**src/rtl/mux_select_sequencer.sv**
```systemverilog
// Purpose: registers a 16-bit word and walks a 4-bit select across it, one serial bit per beat.
// Latency: bit START is presented with out_valid the cycle after accept; 16 beats per word, no bubble between words.
// Backpressure: with out_ready low, sel, w and f hold; a new word is only taken in idle or on the last beat.
module mux_select_sequencer #(
    parameter bit MSB_FIRST = 1'b0,
    parameter int CNT_W     = 8
) (
    input  logic             Clock,
    input  logic             Resetn,
    input  logic [15:0]      in_data,
    input  logic             in_valid,
    output logic             in_ready,
    output logic [15:0]      w,
    output logic [3:0]       sel,
    output logic             f,
    output logic             out_valid,
    input  logic             out_ready,
    output logic             first,
    output logic             last,
    output logic             busy,
    output logic [CNT_W-1:0] words_done
);

    localparam logic [3:0] START   = MSB_FIRST ? 4'd15 : 4'd0;
    localparam logic [3:0] END_IDX = MSB_FIRST ? 4'd0  : 4'd15;

    typedef enum logic {
        IDLE,
        SHIFT
    } state_t;

    state_t           state, state_nxt;
    logic [15:0]      w_nxt;
    logic [3:0]       sel_nxt;
    logic [CNT_W-1:0] words_done_nxt;
    logic             accept;
    logic             beat;

    // out_valid is a pure function of the state register, so in_valid never reaches it combinationally
    assign out_valid = (state == SHIFT);
    assign busy      = out_valid;
    assign f         = w[sel];
    assign first     = out_valid & (sel == START);
    assign last      = out_valid & (sel == END_IDX);
    assign beat      = out_valid & out_ready;
    assign in_ready  = (state == IDLE) | (beat & last);
    assign accept    = in_valid & in_ready;

    always_ff @(posedge Clock) begin
        if (!Resetn) begin
            state      <= IDLE;
            w          <= 16'h0000;
            sel        <= START;
            words_done <= '0;
        end else begin
            state      <= state_nxt;
            w          <= w_nxt;
            sel        <= sel_nxt;
            words_done <= words_done_nxt;
        end
    end

    always_comb begin
        state_nxt      = state;
        w_nxt          = w;
        sel_nxt        = sel;
        words_done_nxt = words_done;
        case (state)
            IDLE: begin
                if (accept) begin
                    w_nxt     = in_data;
                    sel_nxt   = START;
                    state_nxt = SHIFT;
                end
            end
            SHIFT: begin
                if (beat) begin
                    if (last) begin
                        words_done_nxt = words_done + {{(CNT_W-1){1'b0}}, 1'b1};
                        sel_nxt        = START;
                        // a word waiting on the last beat is loaded directly, keeping the stream contiguous
                        if (accept) begin
                            w_nxt = in_data;
                        end else begin
                            state_nxt = IDLE;
                        end
                    end else if (MSB_FIRST) begin
                        sel_nxt = sel - 4'd1;
                    end else begin
                        sel_nxt = sel + 4'd1;
                    end
                end
            end
            default: begin
                state_nxt = IDLE;
                sel_nxt   = START;
            end
        endcase
    end

endmodule

```
**config.mk**
```make
export PLATFORM = ihp-sg13g2
export DESIGN_NAME = mux_select_sequencer
export DESIGN_NICKNAME = d
export VERILOG_FILES = /design/src/rtl/mux_select_sequencer.sv
export SDC_FILE = /design/constraint.sdc
export NUM_CORES = 1
export LEC_CHECK = 0
export BUFFER_PORTS_ARGS = -buffer_cell sg13g2_buf_2
export CORE_MARGIN = 30
export CORE_UTILIZATION = 56
export DETAILED_ROUTE_END_ITERATION = 6
export PLACE_DENSITY = 0.93
export RECOVER_POWER = 50
export SLEW_MARGIN = 10
export SYNTH_ARGS = -nofsm -noshare
export SYNTH_HDL_FRONTEND = slang
export SYNTH_SLANG_ARGS = --single-unit
```
**constraint.sdc**
```tcl
create_clock -name Clock -period 3.9 [get_ports Clock]
set_input_delay 0.195 -clock Clock [delete_from_list [all_inputs] [get_ports Clock]]
set_output_delay 0.195 -clock Clock [all_outputs]
set_load 0.03 [all_outputs]
```
==> flow_summary.ini <==
[flow_run]
maxCapViolCount = 0

[global_route]
grt_use_total_pct = 5.43
antenna_found_initial = 0
grt_pass1_vias = 1494
grt_pass1_wl_um = 10200
grt_max_degree = 9
grt-ovfl-total = 0

[floorplan]
num_rows = 18
die_height_um = 132
initial_core_util_pct = 59.7
nWellTaps = 0
die_w_um = 132
die-area_um2 = 17400
core_um2 = 4870
ios = 54

[setup_path]
cp_slowest_cell = nand4_1
start_kind = flop
max_stage_delay_ns = 0.32
arrival_ns = 1.60
crit_chain = nand4_1 > o21ai_1 > buf_1 > nand4_1 > o21ai_1
cp-end-kind = flop
worstPathMaxFanout = 8
worstPathRequired_ns = 3.98
worstSetupPathType = reg2reg

[place]
place_congestion = 0.538
dp_hpwl_um = 5540
io_buffers = 53

[pwr]
power_density_nw_per_um2 = 180
p_leak_nw = 95.5
total_power_mw = 0.642
vdd_drop_max_v = 0.00261

[clock_network]
clock_path_buffers = 2
numCtsBuffers = 9
ctsHtreeMaxLevel = 3
ctsHoldBuffers = 0
cts.sinks = 29
root_buffer = buf_4
clock_latency_ns = 0.22
post-cts-setup-buffers = 0
postCtsResizedCells = 0
tritoncts = done
clk_pin_slew_ns = 0.04

[sta]
worstMarginPinSlew_ns = 0.311
slew_headroom_pct = 87.6
period_share_pct = 38.9
skew_ns = 0.00544
fmax_mhz = 659
drv_slew = 0
tns_ns = 0
period_needed_ns = 1.52
finalSetupViolations = 0
drv_fanout = 0
rsz0062_at_grt = false
hold_violations = 0

[synth]
ys_ff_latch = 29
syn-mean-instance-area_um2 = 17.5
synthTopCellsByCount = dfrbpq_1, nand4_1, o21ai_1
yosysTopAreaCell = dfrbpq_1
synth_area_leaders = dfrbpq_1, nand4_1, o21ai_1
ys_warn_count = 1
synth-seq-area-share_pct = 48.9
ys.flop_type = dfrbpq_1
synth_most_common_cell = dfrbpq_1
synthDistinctLibCells = 28
syn_inst = 166
yosys.area.top_type_share_pct = 48.9
syn-cell-area_um2 = 2900

[cells_and_area]
drive_gt1_share_pct = 13.1
n_fill_cell = 239
area_delta_synth_final_pct = 23.0
n_antenna_cell = 0
finalNetCount = 279
seq_area_um2 = 1420
multi_input_area_um2 = 1220

[route]
drcViolationCount = 0
drt_pre_antenna_iters = 4
wl_per_cell_um = 26.2
ant_nets = 0
num_vias = 1515
vias_per_cell = 5.83
drt-total-wl_um = 6820
drtIter0Drc = 104

[worst_hold_path]
hp-class = in2reg

[status]
status = finished, final reports clean
-- power by group --
part / switching [mW] / internal, mW / total (mW)
Combinational: 0.0420 / 0.0216 / 0.0636
Clock: 0.0699 / 0.0863 / 0.156
Sequential: 0.00675 / 0.415 / 0.422
Total: 0.119 / 0.523 / 0.642
-- through the flow --
step           cells  instance area (um2)  worst slack, ns  util, %  hold WS, ns
6_report         260                 3570             2.38     73.5        0.136
3_5_place_dp     248                 3480             2.44     71.5        0.303
4_1_cts          260                 3630             2.39     74.5        0.129
2_1_floorplan    194                 3110             2.54        -        0.296
5_1_grt          260                 3570             2.25     73.5        0.122
3_3_place_gp     248                 3480             2.55     71.5        0.297
-- placed cells by master (no fill, tap or decap), drive strengths merged, types with 2 or more instances in the layout --
cell and instances:
nand2b 2, o21ai 19, nor2 14, nand2 18
buf 79, nor2b 2, xnor2 4, nand4 20
nand3 6, and4 2, tiehi 29, nor3 2
dfrbpq 29, a21oi 8, xor2 4, and2 2
nor4 3, inv 8, mux4 4
-- flip-flops by register name (all words and copies together) (netlist names) --
| signal | count |
|---|---|
| busy | 1 |
| sel | 4 |
| words_done | 8 |
| w | 16 |
-- path summary, 6_finish.rpt --
| path | cells past startpoint | from | slack, ns | end |
|---|---|---|---|---|
| worst max-delay path | 5 | sel[3] | 2.38 | w[15] |
| worst min-delay path | 3 | in_data[13] | 0.14 | w[13] |
| worst max register to register | 5 | sel[3] | 2.38 | w[15] |
| worst min register to register | 2 | w[3] | 0.31 | w[3] |
-- final cells by class --
cell class	count	area share [%]
flip-flops and latches	29	39.7
clock buffers	9	3.65
multi-input cells	115	34.1
inverters	5	0.761
tie cells	29	5.89
clock inverters	3	0.457
repair buffers	70	15.4
-- layer usage --
layer / vias up / routed length [um] / share of wire [%] / track usage [%]
Metal5: - / 0 / 0 / 0
Metal3: 59 / 2990 / 44 / 8.05
Metal1: 774 / - / - / -
Metal2: 682 / 3580 / 53 / 14.2
Metal4: 0 / 244 / 3.6 / 0.156
-- worst max-delay path, delay by kind of cell, from the launching register on --
| family | cells | cell delay [ns] |
|---|---|---|
| flops | 1 | 0.26 |
| compound gates | 2 | 0.40 |
| simple gates | 2 | 0.49 |
| buf+inv | 1 | 0.23 |
-- cells by family after synthesis --
| family | Yosys count | share of synthesized area [%] |
|---|---|---|
| xor+xnor | 8 | 4.00 |
| other cells | 1 | 0.250 |
| compound gates | 29 | 9.24 |
| mux | 5 | 5.87 |
| flops | 29 | 48.9 |
| buf+inv | 21 | 8.93 |
| simple gates | 73 | 22.8 |
(Power assumes the default switching activity.)
